==> config.mk <==
export PLATFORM = asap7
export DESIGN_NAME = user_io_host_flat
export DESIGN_NICKNAME = d
export VERILOG_FILES = /design/src/rtl/user_io_host_pkg.sv /design/src/rtl/user_io_host_if.sv /design/src/rtl/spi_frame_master.sv /design/src/rtl/user_io_host.sv /design/src/flat_wrapper.sv
export SDC_FILE = /design/constraint.sdc
export NUM_CORES = 1
export LEC_CHECK = 0
export BUFFER_PORTS_ARGS = -buffer_cell BUFx2_ASAP7_75t_R
export CORE_MARGIN = 1.5
export CORE_UTILIZATION = 35
export CORNER = BC
export CTS_CLUSTER_DIAMETER = 50
export CTS_CLUSTER_SIZE = 14
export DETAILED_ROUTE_END_ITERATION = 10
export SYNTH_ARGS = -nofsm -noshare
export SYNTH_HDL_FRONTEND = slang
export SYNTH_SLANG_ARGS = --single-unit
==> constraint.sdc <==
# times in ps, capacitances in fF
create_clock -name clk -period 215 [get_ports clk]
set_clock_uncertainty 10 [all_clocks]
set_input_delay 21.5 -clock clk [delete_from_list [all_inputs] [get_ports clk]]
set_output_delay 21.5 -clock clk [all_outputs]
set_load 5 [all_outputs]
==> src/rtl/user_io_host_pkg.sv <==
// Shared constants, FSM state type and channel helpers for the user_io SPI host.
package user_io_host_pkg;

   localparam logic [7:0] CMD_BUTTONS = 8'h01;
   localparam logic [7:0] CMD_JOY0    = 8'h02;
   localparam logic [7:0] CMD_JOY1    = 8'h03;
   localparam int         FRAME_BITS  = 16;

   typedef enum logic [2:0] {IDLE, SETUP, SHIFT, HOLD, GAP} state_t;

   function automatic logic [7:0] chan_cmd(input logic [1:0] ch);
      case (ch)
         2'd0:    return CMD_BUTTONS;
         2'd1:    return CMD_JOY0;
         default: return CMD_JOY1;
      endcase
   endfunction

   function automatic logic [1:0] next_chan(input logic [1:0] ch);
      return (ch == 2'd2) ? 2'd0 : ch + 2'd1;
   endfunction

endpackage

==> src/rtl/user_io_host_if.sv <==
// SPI link between the IO-controller host and a user_io slave.
interface user_io_host_if;
   logic spi_sck;
   logic spi_ss_n;
   logic spi_mosi;
   logic spi_miso;

   modport master (output spi_sck, output spi_ss_n, output spi_mosi, input spi_miso);
   modport slave  (input spi_sck, input spi_ss_n, input spi_mosi, output spi_miso);
endinterface

==> src/rtl/spi_frame_master.sv <==
// Mode-0 SPI engine: sends one 16-bit frame MSB first and returns the first received byte.
module spi_frame_master
   import user_io_host_pkg::*;
#(
   parameter int CLK_DIV = 4,
   parameter int SS_GAP  = 8
) (
   input  logic                  clk,
   input  logic                  rst_n,
   input  logic                  start,
   input  logic [FRAME_BITS-1:0] tx_frame,
   output logic                  ready,
   output logic                  busy,
   output logic                  done,
   output logic                  rx_strobe,
   output logic [7:0]            rx_byte,
   user_io_host_if.master        spi
);

   localparam int CMAX = (CLK_DIV > SS_GAP) ? CLK_DIV : SS_GAP;
   localparam int CW   = $clog2(CMAX);
   localparam int BW   = $clog2(FRAME_BITS);
   localparam logic [CW-1:0] DIV_END = CW'(CLK_DIV - 1);
   localparam logic [CW-1:0] GAP_END = CW'(SS_GAP - 1);
   localparam logic [BW-1:0] BIT_END = BW'(FRAME_BITS - 1);
   localparam logic [BW-1:0] RX_LAST = BW'(7);

   state_t                  state_q, state_d;
   logic [CW-1:0]           cnt_q, cnt_d;
   logic [BW-1:0]           bit_q, bit_d;
   logic                    sck_q, sck_d, ss_n_q, ss_n_d, mosi_q, mosi_d, done_q, done_d;
   logic [FRAME_BITS-2:0]   sh_q, sh_d;
   logic [6:0]              rx_q, rx_d;

   always_ff @(posedge clk or negedge rst_n) begin
      if (!rst_n) begin
         state_q <= IDLE;
         cnt_q   <= '0;
         bit_q   <= '0;
         sck_q   <= 1'b0;
         ss_n_q  <= 1'b1;
         mosi_q  <= 1'b0;
         done_q  <= 1'b0;
         sh_q    <= '0;
         rx_q    <= '0;
      end else begin
         state_q <= state_d;
         cnt_q   <= cnt_d;
         bit_q   <= bit_d;
         sck_q   <= sck_d;
         ss_n_q  <= ss_n_d;
         mosi_q  <= mosi_d;
         done_q  <= done_d;
         sh_q    <= sh_d;
         rx_q    <= rx_d;
      end
   end

   // MISO is sampled on the cycle SCK is driven high; MOSI only moves as SCK falls.
   always_comb begin
      state_d   = state_q;
      cnt_d     = cnt_q;
      bit_d     = bit_q;
      sck_d     = sck_q;
      ss_n_d    = ss_n_q;
      mosi_d    = mosi_q;
      done_d    = 1'b0;
      sh_d      = sh_q;
      rx_d      = rx_q;
      rx_strobe = 1'b0;
      case (state_q)
         IDLE: begin
            if (start) begin
               state_d = SETUP;
               cnt_d   = '0;
               bit_d   = '0;
               ss_n_d  = 1'b0;
               mosi_d  = tx_frame[FRAME_BITS-1];
               sh_d    = tx_frame[FRAME_BITS-2:0];
            end
         end
         SETUP: begin
            if (cnt_q == DIV_END) begin
               state_d = SHIFT;
               cnt_d   = '0;
            end else begin
               cnt_d = cnt_q + 1'b1;
            end
         end
         SHIFT: begin
            if (cnt_q != DIV_END) begin
               cnt_d = cnt_q + 1'b1;
            end else begin
               cnt_d = '0;
               sck_d = ~sck_q;
               if (!sck_q) begin
                  rx_d      = {rx_q[5:0], spi.spi_miso};
                  rx_strobe = (bit_q == RX_LAST);
               end else if (bit_q == BIT_END) begin
                  state_d = HOLD;
               end else begin
                  bit_d  = bit_q + 1'b1;
                  mosi_d = sh_q[FRAME_BITS-2];
                  sh_d   = {sh_q[FRAME_BITS-3:0], 1'b0};
               end
            end
         end
         HOLD: begin
            if (cnt_q == DIV_END) begin
               state_d = GAP;
               cnt_d   = '0;
               ss_n_d  = 1'b1;
               mosi_d  = 1'b0;
               done_d  = 1'b1;
            end else begin
               cnt_d = cnt_q + 1'b1;
            end
         end
         GAP: begin
            if (cnt_q == GAP_END) begin
               state_d = IDLE;
               cnt_d   = '0;
            end else begin
               cnt_d = cnt_q + 1'b1;
            end
         end
         default: state_d = IDLE;
      endcase
   end

   assign rx_byte      = {rx_q, spi.spi_miso};
   assign ready        = (state_q == IDLE);
   assign busy         = ~ss_n_q;
   assign done         = done_q;
   assign spi.spi_sck  = sck_q;
   assign spi.spi_ss_n = ss_n_q;
   assign spi.spi_mosi = mosi_q;

endmodule

==> src/rtl/user_io_host.sv <==
// IO-controller end of the user_io link: resends buttons/joysticks on change and on refresh.
module user_io_host
   import user_io_host_pkg::*;
#(
   parameter int CLK_DIV = 4,
   parameter int REFRESH = 270000,
   parameter int SS_GAP  = 8
) (
   input  logic           clk,
   input  logic           rst_n,
   input  logic [7:0]     buttons_i,
   input  logic [7:0]     joystick_0_i,
   input  logic [7:0]     joystick_1_i,
   user_io_host_if.master spi,
   output logic [7:0]     core_type_o,
   output logic           core_type_valid_o,
   output logic           busy_o,
   output logic           frame_done_o
);

   localparam int RW = $clog2(REFRESH);
   localparam logic [RW-1:0] REF_END = RW'(REFRESH - 1);

   logic [2:0][7:0] inputs, shadow_q;
   logic [2:0]      pending_q;
   logic [1:0]      last_q, cur_q, sel, cand1, cand2;
   logic [7:0]      snap_q, rx_byte;
   logic [RW-1:0]   timer_q;
   logic            refresh_tick, ready, start, done, rx_strobe;

   assign inputs       = {joystick_1_i, joystick_0_i, buttons_i};
   assign refresh_tick = (timer_q == REF_END);

   // Round-robin: search the two channels after the last one sent, then the last one itself.
   always_comb begin
      cand1 = next_chan(last_q);
      cand2 = next_chan(cand1);
      sel   = last_q;
      if (pending_q[cand1]) begin
         sel = cand1;
      end else if (pending_q[cand2]) begin
         sel = cand2;
      end
   end

   assign start = ready && (|pending_q);

   spi_frame_master #(.CLK_DIV(CLK_DIV), .SS_GAP(SS_GAP)) u_frame (
      .clk       (clk),
      .rst_n     (rst_n),
      .start     (start),
      .tx_frame  ({chan_cmd(sel), inputs[sel]}),
      .ready     (ready),
      .busy      (busy_o),
      .done      (done),
      .rx_strobe (rx_strobe),
      .rx_byte   (rx_byte),
      .spi       (spi)
   );

   assign frame_done_o = done;

   // Refresh beats a frame-end clear so a tick landing on HOLD's last cycle is not lost.
   always_ff @(posedge clk or negedge rst_n) begin
      if (!rst_n) begin
         timer_q           <= '0;
         pending_q         <= 3'b111;
         shadow_q          <= '0;
         last_q            <= 2'd2;
         cur_q             <= 2'd0;
         snap_q            <= '0;
         core_type_o       <= '0;
         core_type_valid_o <= 1'b0;
      end else begin
         timer_q <= refresh_tick ? '0 : timer_q + 1'b1;
         if (start) begin
            cur_q  <= sel;
            snap_q <= inputs[sel];
         end
         if (done) begin
            shadow_q[cur_q] <= snap_q;
            last_q          <= cur_q;
         end
         for (int ch = 0; ch < 3; ch++) begin
            if (refresh_tick) begin
               pending_q[ch] <= 1'b1;
            end else if (done && (cur_q == 2'(ch))) begin
               pending_q[ch] <= 1'b0;
            end else if ((inputs[ch] != shadow_q[ch]) && !(start && (sel == 2'(ch)))) begin
               pending_q[ch] <= 1'b1;
            end
         end
         if (rx_strobe) begin
            core_type_o       <= rx_byte;
            core_type_valid_o <= 1'b1;
         end
      end
   end

endmodule

==> src/flat_wrapper.sv <==
// flat-port wrapper written by rule: the top's interface ports become plain ports
module user_io_host_flat import user_io_host_pkg::*;
#(
   parameter int CLK_DIV = 4,
   parameter int REFRESH = 270000,
   parameter int SS_GAP  = 8
)
  (clk, rst_n, buttons_i, joystick_0_i, joystick_1_i, core_type_o, core_type_valid_o, busy_o, frame_done_o, spi_spi_sck, spi_spi_ss_n, spi_spi_mosi, spi_spi_miso);
  user_io_host_if spi_i ();
  input  logic clk;
  input  logic rst_n;
  input  logic [7:0] buttons_i;
  input  logic [7:0] joystick_0_i;
  input  logic [7:0] joystick_1_i;
  output logic [7:0] core_type_o;
  output logic core_type_valid_o;
  output logic busy_o;
  output logic frame_done_o;
  output wire logic [$bits(spi_i.spi_sck)-1:0] spi_spi_sck;
  output wire logic [$bits(spi_i.spi_ss_n)-1:0] spi_spi_ss_n;
  output wire logic [$bits(spi_i.spi_mosi)-1:0] spi_spi_mosi;
  input wire logic [$bits(spi_i.spi_miso)-1:0] spi_spi_miso;
  assign spi_spi_sck = spi_i.spi_sck;
  assign spi_spi_ss_n = spi_i.spi_ss_n;
  assign spi_spi_mosi = spi_i.spi_mosi;
  assign spi_i.spi_miso = spi_spi_miso;
  user_io_host #(.CLK_DIV(CLK_DIV), .REFRESH(REFRESH), .SS_GAP(SS_GAP)) u_core (.clk(clk), .rst_n(rst_n), .buttons_i(buttons_i), .joystick_0_i(joystick_0_i), .joystick_1_i(joystick_1_i), .spi(spi_i), .core_type_o(core_type_o), .core_type_valid_o(core_type_valid_o), .busy_o(busy_o), .frame_done_o(frame_done_o));
endmodule
==> asap7_excerpts/config.mk <==
# Excerpt of asap7/config.mk
# The design's config.mk overrides what is set with ?=.
export DONT_USE_CELLS          = *x1p*_ASAP7* *xp*_ASAP7*
export DONT_USE_CELLS          += SDF* ICG*
export MIN_ROUTING_LAYER       ?= M2
export MIN_CLK_ROUTING_LAYER   ?= M4
export MAX_ROUTING_LAYER       ?= M7
==> asap7_excerpts/tech.lef <==
# Excerpt of asap7/lef/asap7_tech_1x_201209.lef
LAYER M2
  TYPE ROUTING ;
  DIRECTION HORIZONTAL ;
  WIDTH 0.018 ;
  PITCH 0.045 0.036 ;
END M2
LAYER M3
  TYPE ROUTING ;
  DIRECTION VERTICAL ;
  PITCH 0.036 ;
  WIDTH 0.018 ;
END M3
LAYER M4
  TYPE ROUTING ;
  DIRECTION HORIZONTAL ;
  PITCH 0.048 ;
  WIDTH 0.024 ;
END M4
LAYER M5
  TYPE ROUTING ;
  DIRECTION VERTICAL ;
  PITCH 0.048 ;
  WIDTH 0.024 ;
END M5
LAYER M6
  TYPE ROUTING ;
  DIRECTION HORIZONTAL ;
  PITCH 0.064 ;
  WIDTH 0.032 ;
END M6
LAYER M7
  TYPE ROUTING ;
  DIRECTION VERTICAL ;
  PITCH 0.064 ;
  WIDTH 0.032 ;
  TYPE ROUTING ;
  DIRECTION VERTICAL ;
END M7
# Excerpt of asap7/lef/asap7sc7p5t_28_R_1x_220121a.lef
SITE asap7sc7p5t
  CLASS CORE ;
  SIZE 0.054 BY 0.270 ;
END asap7sc7p5t
==> asap7_excerpts/setRC.tcl <==
# Excerpt of asap7/setRC.tcl
# kohm/um and fF/um, for estimates until the routed wires are extracted.
set_layer_rc -layer M2 -resistance 4.62311E-02 -capacitance 1.84542E-01
set_layer_rc -layer M3 -resistance 3.63251E-02 -capacitance 1.53955E-01
set_layer_rc -layer M4 -resistance 2.03083E-02 -capacitance 1.89434E-01
set_layer_rc -layer M5 -resistance 1.93005E-02 -capacitance 1.71593E-01
set_layer_rc -layer M6 -resistance 1.18619E-02 -capacitance 1.76146E-01
set_layer_rc -layer M7 -resistance 1.25311E-02 -capacitance 1.47030E-01
set_wire_rc -signal -resistance 3.23151E-02 -capacitance 1.73323E-01
set_wire_rc -clock -resistance 5.13971E-02 -capacitance 1.44549E-01
==> asap7_excerpts/cells.lib <==
/* Parts of the Liberty data used for synthesis and timing (excerpt, values as in the source). It
   holds, for a selection of cell families, the type with the most instances after synthesis of run
   1. Some cells of the worst setup path after layout of run 1 are included. Delay tables are given
   for some arcs of that path, cut to the rows and columns near its slews and loads. Where several
   tables fit an arc's edges, the slowest sets its delay; tables that set no delay on this path are
   left out. Units and nominal conditions, the same in each file, are given once. Other cells,
   attributes and tables are omitted. */
/* asap7/lib/NLDM/asap7sc7p5t_AO_RVT_FF_nldm_211120.lib.gz */
library (asap7sc7p5t_AO_RVT_FF_nldm_211120) {
  delay_model : table_lookup;
  capacitive_load_unit (1,ff);
  leakage_power_unit : "1pW";
  time_unit : "1ps";
  voltage_unit : "1V";
  nom_temperature : 0;
  nom_voltage : 0.77;
  operating_conditions (PVT_0P77V_0C) {
    process : 1;
    temperature : 0;
    voltage : 0.77;
  }
  lu_table_template (delay_template_7x7_x1) {
    variable_1 : input_net_transition;
    variable_2 : total_output_net_capacitance;
  }
  cell (AO211x2_ASAP7_75t_R) {
    area : 0.23328;
    pin (Y) {
      direction : output;
      function : "(A1 * A2) + (B) + (C)";
      timing () {
        related_pin : "B";
        timing_sense : positive_unate;
        timing_type : combinational;
        when : "(A1 * !A2 * !C)";
        cell_fall (delay_template_7x7_x1) {
          index_1 ("5, 10, 20, 40");
          index_2 ("11.52, 23.04");
          values ( \
            "30.7974, 44.4207", \
            "31.9429, 45.5718", \
            "34.1288, 47.7602", \
            "37.6921, 51.4089" \
          );
        }
      }
    }
    pin (A1) {
      direction : input;
      capacitance : 0.99904;
    }
    pin (A2) {
      direction : input;
      capacitance : 0.946684;
    }
    pin (B) {
      direction : input;
      capacitance : 0.903784;
    }
    pin (C) {
      direction : input;
      capacitance : 0.944065;
    }
  }
  cell (AOI221x1_ASAP7_75t_R) {
    area : 0.20412;
    pin (Y) {
      direction : output;
      function : "(!A1 * !B1 * !C) + (!A1 * !B2 * !C) + (!A2 * !B1 * !C) + (!A2 * !B2 * !C)";
      timing () {
        related_pin : "B2";
        timing_sense : negative_unate;
        timing_type : combinational;
        when : "(A1 * !A2 * B1 * !C)";
        cell_rise (delay_template_7x7_x1) {
          index_1 ("10, 20");
          index_2 ("1.44, 2.88");
          values ( \
            "13.9264, 19.3774", \
            "16.2399, 21.8185" \
          );
        }
      }
    }
    pin (A1) {
      direction : input;
      capacitance : 0.975663;
    }
    pin (A2) {
      direction : input;
      capacitance : 0.929709;
    }
    pin (B1) {
      direction : input;
      capacitance : 0.978058;
    }
    pin (B2) {
      direction : input;
      capacitance : 0.937198;
    }
    pin (C) {
      direction : input;
      capacitance : 0.953341;
    }
  }
}
/* asap7/lib/NLDM/asap7sc7p5t_INVBUF_RVT_FF_nldm_220122.lib.gz */
library (asap7sc7p5t_INVBUF_RVT_FF_nldm_211120) {
  lu_table_template (delay_template_7x7_x1) {
    variable_1 : input_net_transition;
    variable_2 : total_output_net_capacitance;
  }
  cell (BUFx6f_ASAP7_75t_R) {
    area : 0.1458;
    pin (Y) {
      direction : output;
      function : "A";
      timing () {
        related_pin : "A";
        timing_sense : positive_unate;
        timing_type : combinational;
        cell_fall (delay_template_7x7_x1) {
          index_1 ("40, 80");
          index_2 ("5.76, 11.52, 23.04");
          values ( \
            "22.59, 25.426, 30.38", \
            "28.9333, 31.9833, 37.1106" \
          );
        }
      }
    }
    pin (A) {
      direction : input;
      capacitance : 1.33316;
    }
  }
  cell (INVx1_ASAP7_75t_R) {
    area : 0.04374;
    leakage_power () {
      value : 32.6162;
    }
    pin (Y) {
      direction : output;
      function : "!A";
      timing () {
        related_pin : "A";
        timing_sense : negative_unate;
        timing_type : combinational;
        cell_fall (delay_template_7x7_x1) {
          index_1 ("10, 20, 40");
          index_2 ("1.44, 2.88, 5.76");
          values ( \
            "7.93671, 11.3697, 17.9746", \
            "10.1602, 14.3589, 21.2492", \
            "13.0167, 18.6943, 27.2499" \
          );
        }
      }
    }
    pin (A) {
      direction : input;
      capacitance : 0.683716;
    }
  }
}
/* asap7/lib/NLDM/asap7sc7p5t_SIMPLE_RVT_FF_nldm_211120.lib.gz */
library (asap7sc7p5t_SIMPLE_RVT_FF_nldm_250407) {
  cell (AND2x2_ASAP7_75t_R) {
    area : 0.08748;
    cell_leakage_power : 91.3895;
    leakage_power () {
      value : 91.3895;
    }
    pin (Y) {
      direction : output;
      function : "(A * B)";
    }
    pin (A) {
      direction : input;
      capacitance : 0.565527;
    }
    pin (B) {
      direction : input;
      capacitance : 0.577011;
    }
  }
}
/* asap7/lib/NLDM/asap7sc7p5t_SEQ_RVT_FF_nldm_220123.lib */
library (asap7sc7p5t_SEQ_RVT_FF_nldm_220123) {
  lu_table_template (delay_template_7x7) {
    variable_1 : input_net_transition;
    variable_2 : total_output_net_capacitance;
  }
  cell (DFFASRHQNx1_ASAP7_75t_R) {
    area : 0.37908;
    leakage_power () {
      value : 190.671;
    }
    pin (QN) {
      direction : output;
      function : "IQN";
      timing () {
        related_pin : "CLK";
        timing_sense : non_unate;
        timing_type : rising_edge;
        cell_rise (delay_template_7x7) {
          index_1 ("20, 40, 80");
          index_2 ("2.88, 5.76, 11.52");
          values ( \
            "50.5411, 60.2201, 76.7139", \
            "54.4694, 64.1477, 80.6348", \
            "59.6159, 69.2883, 85.7843" \
          );
        }
      }
    }
    pin (CLK) {
      direction : input;
      capacitance : 0.503152;
    }
    pin (D) {
      direction : input;
      capacitance : 0.623429;
    }
    pin (RESETN) {
      direction : input;
      capacitance : 0.802909;
    }
    pin (SETN) {
      direction : input;
      capacitance : 1.16446;
    }
    ff (IQN,IQNN) {
      clear : "!SETN";
      clocked_on : "CLK";
      next_state : "!D";
      preset : "!RESETN";
    }
  }
}
## Word-level counts from Yosys, hierarchy flattened

Cells that the tools add are included.

- Output and inout port bits: 14
- Input bits: 27
- Register bits after elaboration: 103
- Word-level logic and storage cells: 155

- Add/subtract/negate cells: 5
- Magnitude comparators: 5
- Reductions and logical operators: 33
- Equal/unequal tests: 27
- Mux-type cells: 61
- Bitwise logic cells: 3

Operators by type and width:

| cell | count |
|---|---|
| $mux W15 | 4 |
| $mux W3 | 11 |
| $pmux W15 S2 | 1 |
| $bwmux W24 | 1 |
| $ne A8 B8 Y1 | 3 |
| $mux W1 | 23 |
| $add A19 B1 Y19 const B | 1 |
| $eq A19 B19 Y1 const B | 1 |
| $mux W19 | 1 |
| $bmux W8 S2 | 1 |
| $demux W8 S2 | 1 |
| $mux W4 | 4 |
| $mux W8 | 2 |
| $ne A2 B2 Y1 const B | 8 |
| $pmux W3 S5 | 1 |
| $lt A2 B3 Y1 const B | 4 |
| $pmux W3 S4 | 1 |
| $reduce_bool A3 Y1 | 4 |
| $logic_and A1 B1 Y1 | 11 |
| $eq A3 B2 Y1 const B | 3 |
| $eq A2 B2 Y1 const B | 4 |
| $mux W2 | 4 |
| $pmux W4 S2 | 1 |
| $reduce_and A7 Y1 | 1 |
| 26 further kinds | 38 |

## Depth between registers and ports, before layout

Gate-level depths: netlist of run 1.

- Word-level depth: 15
- Mapped depth: 8
- Gate-level depth less buffers: 5

## By module

Synthesis of run 1 repeated with hierarchy kept, for this count alone.

- Cells, all modules: 574
- Area, all modules: 83.368 um^2

By module, submodules not included:

| module | area each (um^2) | cells each | instances | sequential area each (um^2) |
|---|---|---|---|---|
| user_io_host | 52.852 | 355 | 1 | 25.398 |
| spi_frame_master | 30.516 | 219 | 1 | 13.647 |

## Worst setup path before layout of run 1

OpenSTA, ideal clock, no wires.

- Path kind: flip-flop to flip-flop
- From: register u_core.timer_q[0]
- To: register u_core.timer_q[10]
- Path buffers: 0
- Cell stages (with the launch flop): 6
- Clock period less this slack: 228.5 ps
- Arrival: 204.0 ps
- Setup time: 14.6 ps
- Slack: -13.5 ps
- Data required time: 190.4 ps
- Path through: DFFASRHQNx1 -> OR4x2 -> OR4x2 -> OR4x2 -> XOR2x2 -> AND2x4

- Word-level cells in the longest chain between the ends: 2
- Elaborated cells on any way between the ends: 3
- Those cells by class: 1 x add/sub; 1 x eq/ne; 1 x mux

Ends and longest elaborated chain:

| element | RTL line | RTL |
|---|---|---|
| start, declared | user_io_host.sv:28 | `logic [RW-1:0] timer_q;` |
| start signal, assigned | user_io_host.sv:75 | `timer_q <= refresh_tick ? '0 : timer_q + 1'b1;` |
| $add A19 B1 Y19 or $eq A19 B19 Y1 (tied branches) | user_io_host.sv:75, user_io_host.sv:32 |  |
| $mux W19 (*) | user_io_host.sv:75 |  |

Every way passes the cells marked *; elsewhere a longest branch is shown, timed or not.
A chain may end at the register's enable or synchronous reset.

## Worst setup path in the final report of run 1

- From: register u_core.last_q[1]
- To: register u_core.u_frame.sh_q[2]

- Word-level cells in the longest chain between the ends: 12
- Elaborated cells on any way between the ends: 16
- Those cells by class: 2 x add/sub; 2 x eq/ne; 12 x mux

Ends and longest elaborated chain:

| element | RTL line | RTL |
|---|---|---|
| start, declared | user_io_host.sv:26 | `logic [1:0] last_q, cur_q, sel, cand1, cand2;` |
| start signal, assigned | user_io_host.sv:82 | `last_q <= cur_q;` |
| $add A2 B1 Y2 or $eq A2 B2 Y1 (tied branches) | user_io_host_pkg.sv:20 | `return (ch == 2'd2) ? 2'd0 : ch + 2'd1;` |
| $mux W2 | user_io_host_pkg.sv:20 |  |
| $add A2 B1 Y2 or $eq A2 B2 Y1 (tied branches) | user_io_host_pkg.sv:20 |  |
| $mux W2 | user_io_host_pkg.sv:20 |  |
| $bmux W1 S2 | user_io_host.sv:41 | `end else if (pending_q[cand2]) begin` |
| $mux W1 (not written as such) | user_io_host.sv:41 |  |
| $mux W2 | user_io_host.sv:41 |  |
| $mux W2 (*) | user_io_host.sv:39 | `if (pending_q[cand1]) begin` |
| $bmux W8 S2 (*) | user_io_host.sv:52 | `.tx_frame ({chan_cmd(sel), inputs[sel]}),` |
| $mux W8 (not written as such) (*) | user_io_host.sv:52 |  |
| $mux W15 (*) | spi_frame_master.sv:73 | `if (start) begin` |
| $pmux W15 S2 (*) | spi_frame_master.sv:71 | `case (state_q)` |
| end signal, assigned | spi_frame_master.sv:44 | `sh_q <= '0;` |
| end signal, assigned | spi_frame_master.sv:54 | `sh_q <= sh_d;` |
| end, declared | spi_frame_master.sv:32 | `logic [FRAME_BITS-2:0] sh_q, sh_d;` |

Every way passes the cells marked *; elsewhere a longest branch is shown, timed or not. The select of a mux whose other input is x is not followed.

## Cells and area after synthesis of run 1, for the excerpt's cell types

Cells by type:

| cell type | count | area of all instances (um^2) |
|---|---|---|
| DFFASRHQNx1 | 103 | 39.045 |
| INVx1 | 47 | 2.056 |
| AND2x2 | 42 | 3.674 |
| AO211x2 | 8 | 1.866 |
| AOI221x1 | 8 | 1.633 |
| BUFx6f | 4 | 0.583 |
| types not in the excerpt (36) | 303 | 32.995 |
| all cells | 515 | 81.852 |

## Worst setup path after layout of run 1, arc by arc

Loads are pin plus wire capacitance. Wire resistance can move a delay away from a plain table lookup.

- Path kind: flip-flop to flip-flop
- Launch clock arrival: 50.3 ps

Arcs:

| cell type | timing arc | edge in and out | input wire delay (ps) | slew at the input (ps) | load (fF) | cell delay (ps) | arrival at the output (ps) |
|---|---|---|---|---|---|---|---|
| DFFASRHQNx1 | CLK to QN | rise to rise | 0.0 | 23.0 | 3.07 | 51.7 | 102.0 |
| INVx1 | A to Y | rise to fall | 0.2 | 28.8 | 2.20 | 13.9 | 116.1 |
| AO211x2 | B to Y | fall to fall | 0.1 | 17.8 | 13.20 | 33.3 | 149.5 |
| BUFx6f | A to Y | fall to fall | 2.2 | 41.2 | 11.67 | 25.1 | 176.9 |
| AOI221x1 | B2 to Y | fall to rise | 1.7 | 15.9 | 1.93 | 17.1 | 195.7 |
| AO211x2 | C to Y | rise to rise | 0.4 | 25.6 | 1.75 | 22.0 | 218.1 |
| AO221x1 | A2 to Y | rise to rise | 0.3 | 10.9 | 0.67 | 20.7 | 239.1 |

- Arrival: 239.1 ps
- Data required time: 243.2 ps
- Slack: 4.1 ps

==> results of run 1 <==
cell families (layout without fill, tap and decap cells):
kind of cell / count (synthesis) / after routing
AND/OR/NAND/NOR: 175 / 175
AO/OA/AOI/OAI: 124 / 124
flip-flops: 103 / 103
buffers and inverters: 75 / 161
XOR/XNOR: 37 / 37
other: 1 / 103
power by group through the flow:
stage / registers, uW / clock network, uW / logic (uW)
after global placement: 484 / 0 / 89.1
after detailed placement: 484 / 0 / 89.8
final: 469 / 398 / 93.6
after CTS: 469 / 407 / 93.3
after global routing: 470 / 423 / 99.1
after floorplan: 481 / 0 / 53.2
registers in the layout, summed over array words and instances (netlist names):
signal / flops
u_core.core_type_o: 8
u_core.core_type_valid_o: 1
u_core.cur_q: 2
u_core.last_q: 2
u_core.pending_q: 3
u_core.shadow_q: 24
u_core.snap_q: 8
u_core.timer_q: 19
u_core.u_frame.bit_q: 4
u_core.u_frame.cnt_q: 3
u_core.u_frame.done: 1
u_core.u_frame.rx_q: 7
u_core.u_frame.sh_q: 15
u_core.u_frame.spi.spi_mosi: 1
u_core.u_frame.spi.spi_sck: 1
u_core.u_frame.spi.spi_ss_n: 1
u_core.u_frame.state_q: 3
worst max-delay path: cells and delay by family (launching register included):
family	cells	cell delay (ps)
compound gates	4	93
flops	1	52
buf+inv	2	39
cell usage after synthesis, drive strengths merged:
library cell / instances / area, sq um
DFFASRHQN: 103 / 39.0
INV: 47 / 2.06
AND2: 43 / 3.82
NAND2: 36 / 3.21
AOI21: 33 / 3.85
XOR2: 29 / 4.65
BUF: 28 / 2.42
OR3: 27 / 2.45
AND3: 24 / 2.11
OA21: 23 / 2.35
OAI21: 18 / 2.10
AO21: 11 / 0.962
AND5: 10 / 1.34
NOR2: 10 / 0.875
AO211: 8 / 1.87
AOI221: 8 / 1.63
OR4: 8 / 0.860
XNOR2: 8 / 1.30
AND4: 7 / 0.729
AO32: 7 / 0.816
OR2: 6 / 0.525
AO221: 5 / 0.729
OA211: 4 / 0.467
AOI22: 3 / 0.437
OA22: 2 / 0.292
OR5: 2 / 0.233
NAND3: 1 / 0.160
NOR3: 1 / 0.160
OA31: 1 / 0.219
OA33: 1 / 0.146
TIEHI: 1 / 0.0437
path summary, 6_finish.rpt:
kind / depth (start not counted) / slack (ps) / endpoint / from
hold / removal: 4 / 4 / u_core.snap_q[4] / buttons_i[4]
min in group asynchronous: 6 / 11 / u_core.u_frame.sh_q[11] / rst_n
hold reg to reg: 1 / 28 / u_core.u_frame.sh_q[10] / u_core.u_frame.sh_q[10]
setup / recovery: 6 / 4 / u_core.u_frame.sh_q[2] / u_core.last_q[1]
setup reg to reg: 6 / 4 / u_core.u_frame.sh_q[2] / u_core.last_q[1]
max in group asynchronous: 8 / 98 / u_core.timer_q[2] / rst_n
layer usage:
| metal | routed length (um) | track usage | vias up | share of wire |
|---|---|---|---|---|
| M7 | 0 | 0 | - | 0 |
| M6 | 0 | 0 | 0 | 0 |
| M5 | 30 | 0.0125 | 0 | 0.018 |
| M4 | 134 | 0.0200 | 32 | 0.081 |
| M3 | 846 | 0.123 | 263 | 0.51 |
| M2 | 640 | 0.132 | 3147 | 0.39 |
| M1 | - | - | 2037 | - |
cell type report:
cell class / count / area, sq um / share of cell area
sequential: 103 / 39.0 / 0.401
multi-input combinational: 336 / 38.4 / 0.394
timing repair buffer: 98 / 8.33 / 0.0855
tie: 103 / 4.51 / 0.0463
tap: 112 / 3.27 / 0.0335
inverter: 47 / 2.06 / 0.0211
clock buffer: 9 / 0.919 / 0.00943
clock inverter: 7 / 0.889 / 0.00913
stage by stage:
step / TNS [ps] / std cells / utilization / instance area, sq um
after floorplan: -8.21 / 617 / - / 86.3
after global placement: 0 / 789 / 0.411 / 94.7
after detailed placement: -4.13 / 789 / 0.411 / 94.7
after CTS: 0 / 814 / 0.422 / 97.3
after global routing: 0 / 815 / 0.423 / 97.4
final: 0 / 815 / 0.423 / 97.4
what timing repair did:
action                     in CTS  in global routing
hold buffers                    9                  0
hold endpoints to repair       88                  0
setup buffers                   0                  1
gates resized for setup         1                  1
pin swaps                       0                  0
setup endpoints to repair       8                  3
cells in the final DEF, fill, tap and decap left out, drive strengths merged, types with 10 or more instances in the layout:
cell       Yosys  layout
AND5          10      10
XOR2          29      29
OA21          23      23
OAI21         18      18
BUF           28     107
DFFASRHQN    103     103
NOR2          10      10
AO21          11      11
NAND2         36      36
AND2          43      43
OR3           27      27
AOI21         33      33
AND3          24      24
INV           47      53
TIEHI          1     103
==> metrics.md, run 1 <==
| Metric | Value |
|---|---|
| Final Net Count | 725 |
| Diode count | 0 |
| Vias in the first global route | 5019 |
| GPL Wtd Cong | 0.544 |
| Clock sinks | a little over 100 |
| IR drop worst, VDD | 3.82 mV |
| Worst min-delay path class | in2reg |
| Total power | between 900 and 1000 uW |
| # Max-Cap Violations | 0 |
| Sequential power share | 0.488 |
| Unique masters post-synth | 42 |
| Leakage | 0.0525 uW |
| First-pass GRT wire length | 2.60 mm |
| Outcome | finished, final reports clean |
| Setup violators final | 0 |
| # DRC | 0 |
| #FFs+latches synth | around 100 |
| Max Slew Vio Count | 0 |
| Initial DRT Pass Iterations | 3 |
| Vias/cell | 6.72 |
| CTS tree | done |
| Most used cell, CP | AO211x2 |
| Core Area | roughly 230 sq um |
| Die Width | about 18 um |
| Fmax | around 4.7 GHz |
| DR WL/cell | 2.03 um |
| Clock power share | 0.414 |
| Starting Density | 0.355 |
| Post-route ant nets | 0 |
| Synth Instances | 515 |
| Crit path max fanout | 17 |
| Slowest CP cell | DFFASRHQNx1 |
| Vias | 5479 |
| Port Buf Inserts | 40 |
| Synth-to-layout area growth | 19.0% |
| Fin crit period | 211 ps |
| Synth Cell Area | 81.9 sq um |
| H-tree depth | 3 |
| Pre-CTS WS | -2.20 ps |
| RSZ-0062 raised after global routing | false |
| WL final | 1.65 mm |
| Fill count | roughly 1100 |
| Die H | 18.3 um |
| Num ports | 41 |
| Min Hold Slack | 3.68 ps |
| Sequential-to-total area share from yosys stat | 0.477 |
| Simple logic cell fraction of the synthesized area | 0.201 |
| CP Cell Sequence | INVx1, AO211x2, BUFx6f, AOI221x1, AO211x2, AO221x1 |
| DP Wirelength | 1.26 mm |
| Slew Limit Headroom | 0.771 |
| Arr. time, crit path | between 200 and 250 ps |
| Final hold viol count | 0 |
| Compound-Gate Fraction of Synth Area | 0.194 |
| Avg Cell Area, Syn | 0.159 sq um |
| Endpoint class of the critical path | flop |
| Net Sw Frac | 0.348 |
| Main combinational cell family by area after synthesis | simple AND/OR/NAND/NOR gates |
| Power Dens Cells | about 9900 mW/mm^2 |
| Adder-cell share of the synthesized area | 0 |
| Clock Latency Late Sink | around 50 ps |
| Ys Warns | 1 |
| CTS clk-pin slew, worst paths | 23 ps |
| Die ar. | 335 sq um |
| Setup CP Type | reg2reg |
| P_sw | roughly 330 uW |
| Worst setup SP type | flop |
| Period utilization | 0.981 |
| Drt initial violations | between 100 and 150 |
| Share of cells above drive strength 1 | 0.354 |
| Post-route setup slack | 4.09 ps |
| WP data required | around 240 ps |
| XOR/XNOR share of the synthesized area | 0.0727 |
| Overflow after GRT | 0 |
| Total track usage | 0.0590 |
| Total CTS buffers | 9 |
| Clk root buf | BUFx4 |
| Slew @ Worst Pin | 73.3 ps |
| Largest net degree at the start of global routing | 34 |
| Row count | 56 |
| Max clock buf depth | 2 |
| Comb pwr share | 0.097 |
| Max stage delay on crit path | between 50 and 60 ps |
| Cell internal pwr | 626 uW |
Power figures use the tool's default switching activity.
==> run 2, diff against run 1 <==
ABC_AREA = 1   (was default)
==> metrics.md, run 2 <==
| Metric | Value |
|---|---|
| Outcome | finished, final reports clean (unchanged) |
| Min Hold Slack | 1.73 ps (was 3.68 ps) |
| Slowest CP cell | DFFASRHQNx1 (unchanged) |
| Largest register FFs | 24 (unchanged) |
| Top post-synthesis cells by count | 103 x DFFASRHQNx1, 79 x INVx1, 78 x NOR2x1 (was 103 x DFFASRHQNx1, 47 x INVx1, 42 x AND2x2) |
| Num ports | 41 (unchanged) |
| Vias in the first global route | 5183 (was 5019) |
| Crit path max fanout | 4 (was 17) |
| GPL Wtd Cong | 0.565 (was 0.544) |
| Top cells by area, synth | DFFASRHQNx1 47%, NOR2x1 8.2%, XOR2x2 6.2% (was DFFASRHQNx1 48%, XOR2x2 5.7%, AOI21x1 4.7%) |
| Final hold viol count | 0 (unchanged) |
| Sequential-to-total area share from yosys stat | 0.469 (was 0.477) |
| Post-route setup slack | 5.35 ps (was 4.09 ps) |
| Biggest regs | u_core.shadow_q: 24 flops, u_core.timer_q: 19 flops, u_core.u_frame.sh_q: 15 flops (unchanged) |
| Total track usage | 0.0558 (was 0.0590) |
| M4 wire len | 67 um (was 134 um) |
| Clock Latency Late Sink | 51 ps (about the same) |
| #FFs+latches synth | 103 (unchanged) |
| IR drop worst, VDD | 3.71 mV (was 3.82 mV) |
| Max clock buf depth | 2 (unchanged) |
| Port Buf Inserts | 40 (unchanged) |
| Comb pwr share | 0.111 (was 0.097) |
| Area leader, netlist | DFFASRHQNx1 (unchanged) |
| Arr. time, crit path | 237 ps (was 239 ps) |
| Setup CP Type | reg2reg (unchanged) |
| Register area | 39.0 sq um (unchanged) |
| Period utilization | 0.975 (was 0.981) |
| First-pass GRT wire length | 2.53 mm (was 2.60 mm) |
| Initial DRT Pass Iterations | 2 (was 3) |
| CTS tree | done (unchanged) |
| Clock power share | 0.394 (was 0.414) |
| Fmax | 4.77 GHz (was 4.74 GHz) |
| WL final | 1.52 mm (was 1.65 mm) |
| Pre-CTS WS | 2.07 ps (was -2.20 ps) |
| # DRC | 0 (unchanged) |
| Power Dens Cells | 9300 mW/mm^2 (was 9860 mW/mm^2) |
| Die Width | 18.4 um (was 18.3 um) |
| Cell internal pwr | 623 uW (was 626 uW) |
| Endpoint class of the critical path | flop (unchanged) |
| P_sw | 315 uW (was 334 uW) |
| Ys Warns | 1 (unchanged) |
| CP Cell Sequence | NOR2x1, NAND2x1, NOR2x1, NAND2x1, NOR2x1, NAND2x1, XOR2x2, AOI21x1 (was INVx1, AO211x2, BUFx6f, AOI221x1, AO211x2, AO221x1) |
| Most flops, register | u_core.shadow_q (unchanged) |
| CTS clk-pin slew, worst paths | 21 ps (was 23 ps) |
| Synth Cell Area | 83.2 sq um (was 81.9 sq um) |
| WP data required | 242 ps (was 243 ps) |
| Avg Cell Area, Syn | 0.148 sq um (was 0.159 sq um) |
| Vias/cell | 6.06 (was 6.72) |
| Worst min-delay path class | in2async (was in2reg) |
| # Max-Cap Violations | 0 (unchanged) |
| Synth Instances | 562 (was 515) |
| Area share of the largest cell type after synthesis | 0.469 (was 0.477) |
| Net Sw Frac | 0.335 (was 0.348) |
| Fin crit period | 210 ps (was 211 ps) |
| Top FF cell, synth | DFFASRHQNx1 (unchanged) |
| Most frequent cells in the layout | 103 x DFFASRHQNx1, 103 x TIEHIx1, 78 x INVx1, 77 x NOR2x1, 69 x BUFx2 (was 103 x DFFASRHQNx1, 103 x TIEHIx1, 49 x BUFx2, 47 x INVx1, 42 x AND2x2) |
| Overflow after GRT | 0 (unchanged) |
| Die H | 18.4 um (was 18.3 um) |
| Most frequent cell after synthesis | DFFASRHQNx1 (unchanged) |
| Max stage delay on crit path | 51 ps (was 52 ps) |
| Clk root buf | BUFx4 (unchanged) |
| Synth-to-layout area growth | 21.1% (was 19.0%) |
| Share of cells above drive strength 1 | 0.260 (was 0.354) |
| Sequential power share | 0.495 (was 0.488) |
| Leakage | 0.0537 uW (was 0.0525 uW) |
| Starting Density | 0.358 (was 0.355) |
| Multi-input gate area | 39.5 sq um (was 38.4 sq um) |
| Row count | 56 (unchanged) |
| Slew Limit Headroom | 0.814 (was 0.771) |
| Post-route ant nets | 0 (unchanged) |
| Vias | 5404 (was 5479) |
| Die ar. | 339 sq um (was 335 sq um) |
| Slew @ Worst Pin | 59.5 ps (was 73.3 ps) |
| Max Slew Vio Count | 0 (unchanged) |
| Total CTS buffers | 9 (unchanged) |
| Setup violators final | 0 (unchanged) |
| Core Area | 233 sq um (was 230 sq um) |
| Clock sinks | 103 (unchanged) |
| Diode count | 0 (unchanged) |
| Final Net Count | 803 (was 725) |
| Fill count | 1154 (was 1128) |
| DP Wirelength | 1.17 mm (was 1.26 mm) |
| M2 Wirelength | 663 um (was 640 um) |
| DR WL/cell | 1.70 um (was 2.03 um) |
| Largest net degree at the start of global routing | 31 (was 34) |
| RSZ-0062 raised after global routing | true (was false) |
| H-tree depth | 3 (unchanged) |
| Worst setup SP type | flop (unchanged) |
| M3 wire length | 743 um (was 846 um) |
| Async S/R FF share, synth | 1.00 (unchanged) |
| Unique masters post-synth | 29 (was 42) |
| Drt initial violations | 99 (was 121) |
==> run 2: cell count changes after synthesis, sizes merged, moves of 10 or more <==
| cell | before | now |
|---|---|---|
| NAND2 | 36 | 60 |
| OAI21 | 18 | 34 |
| AND3 | 24 | 11 |
| INV | 47 | 81 |
| BUF | 28 | 14 |
| NOR2 | 10 | 80 |
| AO21 | 11 | 53 |
| AOI21 | 33 | 23 |
| NAND3 | 1 | 26 |
| AND2 | 43 | 13 |
| OR3 | 27 | 1 |
| OA21 | 23 | 6 |
==> run 2: worst paths after layout <==
kind	from	to	slack (ps)	depth (start not counted)
worst max-delay path	u_core.timer_q[0]	u_core.timer_q[12]	5	8
worst min-delay path	rst_n	u_core.u_frame.spi.spi_ss_n	2	4
worst max register to register	u_core.timer_q[0]	u_core.timer_q[12]	5	8
worst min register to register	u_core.timer_q[0]	u_core.timer_q[0]	26	0
max in group asynchronous	rst_n	u_core.pending_q[2]	128	5
min in group clk	joystick_0_i[4]	u_core.snap_q[4]	2	5
==> run 2: per-stage QoR <==
| step | instance area (sq um) | util | TNS [ps] | instances | total power [uW] |
|---|---|---|---|---|---|
| floorplan | 87.9 | - | -164 | 664 | 531 |
| global placement | 96.5 | 0.415 | 0 | 842 | 571 |
| detailed placement | 96.5 | 0.415 | 0 | 842 | 572 |
| CTS | 100 | 0.430 | 0 | 885 | 947 |
| global route | 101 | 0.433 | -1.74 | 892 | 975 |
| finish | 101 | 0.433 | 0 | 892 | 938 |
==> run 2: what timing repair did <==
action                     in CTS  in global routing
gates resized for setup         0                  6
hold endpoints to repair       36                  0
setup endpoints to repair       0                 22
hold buffers                   28                  0
setup buffers                   0                  7
==> run 2: worst max-delay path: cells and delay by family, from the launching register on <==
kind / cells / cell delay, ps
simple gates: 6 / 100
flops: 1 / 51
xor+xnor: 1 / 25
compound gates: 1 / 9
==> run 2: power by group through the flow <==
stage | registers, uW | clock network (uW) | logic [uW]
finish | 464 | 369 | 104
global route | 465 | 400 | 110
CTS | 464 | 379 | 104
detailed placement | 479 | 0 | 92.3
global placement | 479 | 0 | 92.1
floorplan | 479 | 0 | 52.4
==> run 2: cell families (layout without fill, tap and decap cells) <==
group,Yosys count,count (layout),synth area share
AND/OR/NAND/NOR,208,208,0.252
AO/OA/AOI/OAI,122,122,0.153
flip-flops,103,103,0.469
buffers and inverters,95,211,0.0611
XOR/XNOR,33,33,0.0636
other,1,103,0.000525
==> run 2: per-layer routing <==
metal,track usage,part of all wire
M7,0,0
M6,0,0
M3,0.109,0.49
M2,0.135,0.44
M5,0.0158,0.027
M4,0.0130,0.044
==> run 2: layout make-up <==
type,count,share of cell area
multi-input combinational,363,0.391
tap,112,0.0324
inverter,81,0.0357
clock buffer,10,0.00983
sequential,103,0.387
clock inverter,5,0.00419
timing repair buffer,115,0.0946
tie,103,0.0447
==> run 3, diff against run 2 <==
CORE_UTILIZATION = 25   (was 35)
==> metrics.md, run 3 (same netlist as run 2, synthesis figures left out) <==
| Metric | Value |
|---|---|
| Setup violators final | 0 (unchanged) |
| Slew Limit Headroom | 0.787 (was 0.814) |
| Fmax | 4.75 GHz (was 4.77 GHz) |
| Clock Latency Late Sink | 52 ps (was 51 ps) |
| Cell internal pwr | 699 uW (was 623 uW) |
| Clk root buf | BUFx4 (unchanged) |
| GPL Wtd Cong | 0.541 (was 0.565) |
| Fill count | 1562 (was 1154) |
| Crit path max fanout | 17 (was 4) |
| Total CTS buffers | 9 (unchanged) |
| Slew @ Worst Pin | 68.2 ps (was 59.5 ps) |
| Vias | 5472 (was 5404) |
| Pre-CTS WS | 5.79 ps (was 2.07 ps) |
| Endpoint class of the critical path | flop (unchanged) |
| WL final | 1.59 mm (was 1.52 mm) |
| Worst min-delay path class | in2reg (was in2async) |
| Cell count of the worst hold path | 5 |
| Die Width | 21.2 um (was 18.4 um) |
| Fin crit period | 211 ps (was 210 ps) |
| Power Dens Cells | 9850 mW/mm^2 (was 9300 mW/mm^2) |
| Worst R2R Path Depth | 8 (unchanged) |
| RSZ-0062 raised after global routing | true (unchanged) |
| P_sw | 313 uW (was 315 uW) |
| Biggest regs | u_core.shadow_q: 24 flops, u_core.timer_q: 19 flops, u_core.u_frame.sh_q: 15 flops (unchanged) |
| Share of cells above drive strength 1 | 0.267 (was 0.260) |
| M3 wire length | 809 um (was 743 um) |
| # Max-Cap Violations | 0 (unchanged) |
| Clock sinks | 103 (unchanged) |
| Final Net Count | 809 (was 803) |
| Vias in the first global route | 5032 (was 5183) |
| IR drop worst, VDD | 2.88 mV (was 3.71 mV) |
| Arr. time, crit path | 238 ps (was 237 ps) |
| DR WL/cell | 1.73 um (was 1.70 um) |
| M2 Wirelength | 650 um (was 663 um) |
| Row count | 67 (was 56) |
| Period utilization | 0.979 (was 0.975) |
| Drt initial violations | 146 (was 99) |
| Initial DRT Pass Iterations | 3 (was 2) |
| H-tree depth | 3 (unchanged) |
| First-pass GRT wire length | 2.50 mm (was 2.53 mm) |
| Most flops, register | u_core.shadow_q (unchanged) |
| Worst setup SP type | flop (unchanged) |
| Largest net degree at the start of global routing | 38 (was 31) |
| Port Buf Inserts | 40 (unchanged) |
| Leakage | 0.0555 uW (was 0.0537 uW) |
| Clock power share | 0.440 (was 0.394) |
| Starting Density | 0.253 (was 0.358) |
| Most frequent cells in the layout | 103 x DFFASRHQNx1, 103 x TIEHIx1, 78 x INVx1, 77 x NOR2x1, 68 x BUFx2 (was 103 x DFFASRHQNx1, 103 x TIEHIx1, 78 x INVx1, 77 x NOR2x1, 69 x BUFx2) |
| Die ar. | 451 sq um (was 339 sq um) |
| Max Slew Vio Count | 0 (unchanged) |
| Net Sw Frac | 0.309 (was 0.335) |
| Num ports | 41 (unchanged) |
| CTS clk-pin slew, worst paths | 22 ps (was 21 ps) |
| Sequential power share | 0.459 (was 0.495) |
| WP data required | 243 ps (was 242 ps) |
| Synth-to-layout area growth | 23.5% (was 21.1%) |
| # DRC | 0 (unchanged) |
| Die H | 21.2 um (was 18.4 um) |
| Diode count | 0 (unchanged) |
| CTS tree | done (unchanged) |
| Post-route setup slack | 4.42 ps (was 5.35 ps) |
| Max clock buf depth | 2 (unchanged) |
| DP Wirelength | 1.21 mm (was 1.17 mm) |
| Setup CP Type | reg2reg (unchanged) |
| Outcome | finished, final reports clean (unchanged) |
| M4 wire len | 81 um (was 67 um) |
| Comb pwr share | 0.101 (was 0.111) |
| Min Hold Slack | 4.09 ps (was 1.73 ps) |
| Final hold viol count | 0 (unchanged) |
| Post-route ant nets | 0 (unchanged) |
| Largest register FFs | 24 (unchanged) |
| Core Area | 329 sq um (was 233 sq um) |
| Total track usage | 0.0428 (was 0.0558) |
| Vias/cell | 5.94 (was 6.06) |
| Overflow after GRT | 0 (unchanged) |
-- run 3: cell count changes in the layout (fill, tap and decap cells not counted) --
| cell | delta |
|---|---|
| BUFx12 | +2 |
| BUFx8 | +1 |
| NAND2x2 | +1 |
| BUFx4f | +1 |
| BUFx2 | -1 |
| BUFx4 | +1 |
| BUFx3 | +3 |
| INVx3 | -2 |
| BUFx12f | +1 |
-- run 3: path summary, 6_finish.rpt --
check | from | endpoint | slack [ps]
max in group asynchronous | rst_n | u_core.pending_q[0] | 129
worst max register to register | u_core.u_frame.state_q[2] | u_core.core_type_o[4] | 4
worst max-delay path | u_core.u_frame.state_q[2] | u_core.core_type_o[4] | 4
worst min register to register | u_core.u_frame.sh_q[9] | u_core.u_frame.sh_q[10] | 27
worst min-delay path | joystick_0_i[6] | u_core.snap_q[6] | 4
min in group asynchronous | rst_n | u_core.timer_q[6] | 12
-- run 3: power by group through the flow --
stage	Combinational [uW]	Clock (uW)	Sequential [uW]
after CTS	103	456	464
after global routing	109	477	465
after floorplan	52.4	0	479
after global placement	92.2	0	479
final	103	446	464
after detailed placement	92.4	0	479
-- run 3: worst max-delay path: stages (launching register included) --
cell and delay [ps]:
DFFASRHQNx1 52, NAND2x2 22, NOR2x2 18, BUFx4f 19
AND2x4 17, AND4x1 14, BUFx6f 17, NOR2x1 10
AO21x1 12
-- run 3: through the flow --
step           setup TNS, ps  power [uW]  utilization  area [sq um]  instances
6_report                   0        1010        0.312           103        921
5_1_grt                -15.3        1050        0.312           103        921
3_5_place_dp               0         572        0.296          97.4        867
2_1_floorplan           -164         531            -          87.9        664
4_1_cts                    0        1020        0.308           101        910
3_3_place_gp               0         571        0.296          97.4        867
-- run 3: repair_timing --
| item | 4_1_cts | 5_1_grt |
|---|---|---|
| setup endpoints to repair | 0 | 25 |
| hold endpoints to repair | 35 | 0 |
| hold buffers | 27 | 0 |
| setup buffers | 0 | 9 |
| gates resized for setup | 0 | 10 |
-- run 3: final cells by class --
class	instances	area, sq um	share of cell area
clock buffers	13	1.63	0.0159
inverters	81	3.60	0.0350
multi-input cells	364	39.6	0.385
tie cells	103	4.51	0.0438
flip-flops and latches	103	39.0	0.380
well taps	134	3.91	0.0380
repair buffers	120	10.2	0.0993
clock inverters	3	0.277	0.00270
-- run 3: routing by layer --
layer / track usage / up-vias / part of all wire
M1: - / 2126 / -
M2: 0.0968 / 3121 / 0.41
M3: 0.0859 / 184 / 0.51
M4: 0.0104 / 41 / 0.051
M5: 0.0153 / 0 / 0.033
M6: 0 / 0 / 0
M7: 0 / - / 0
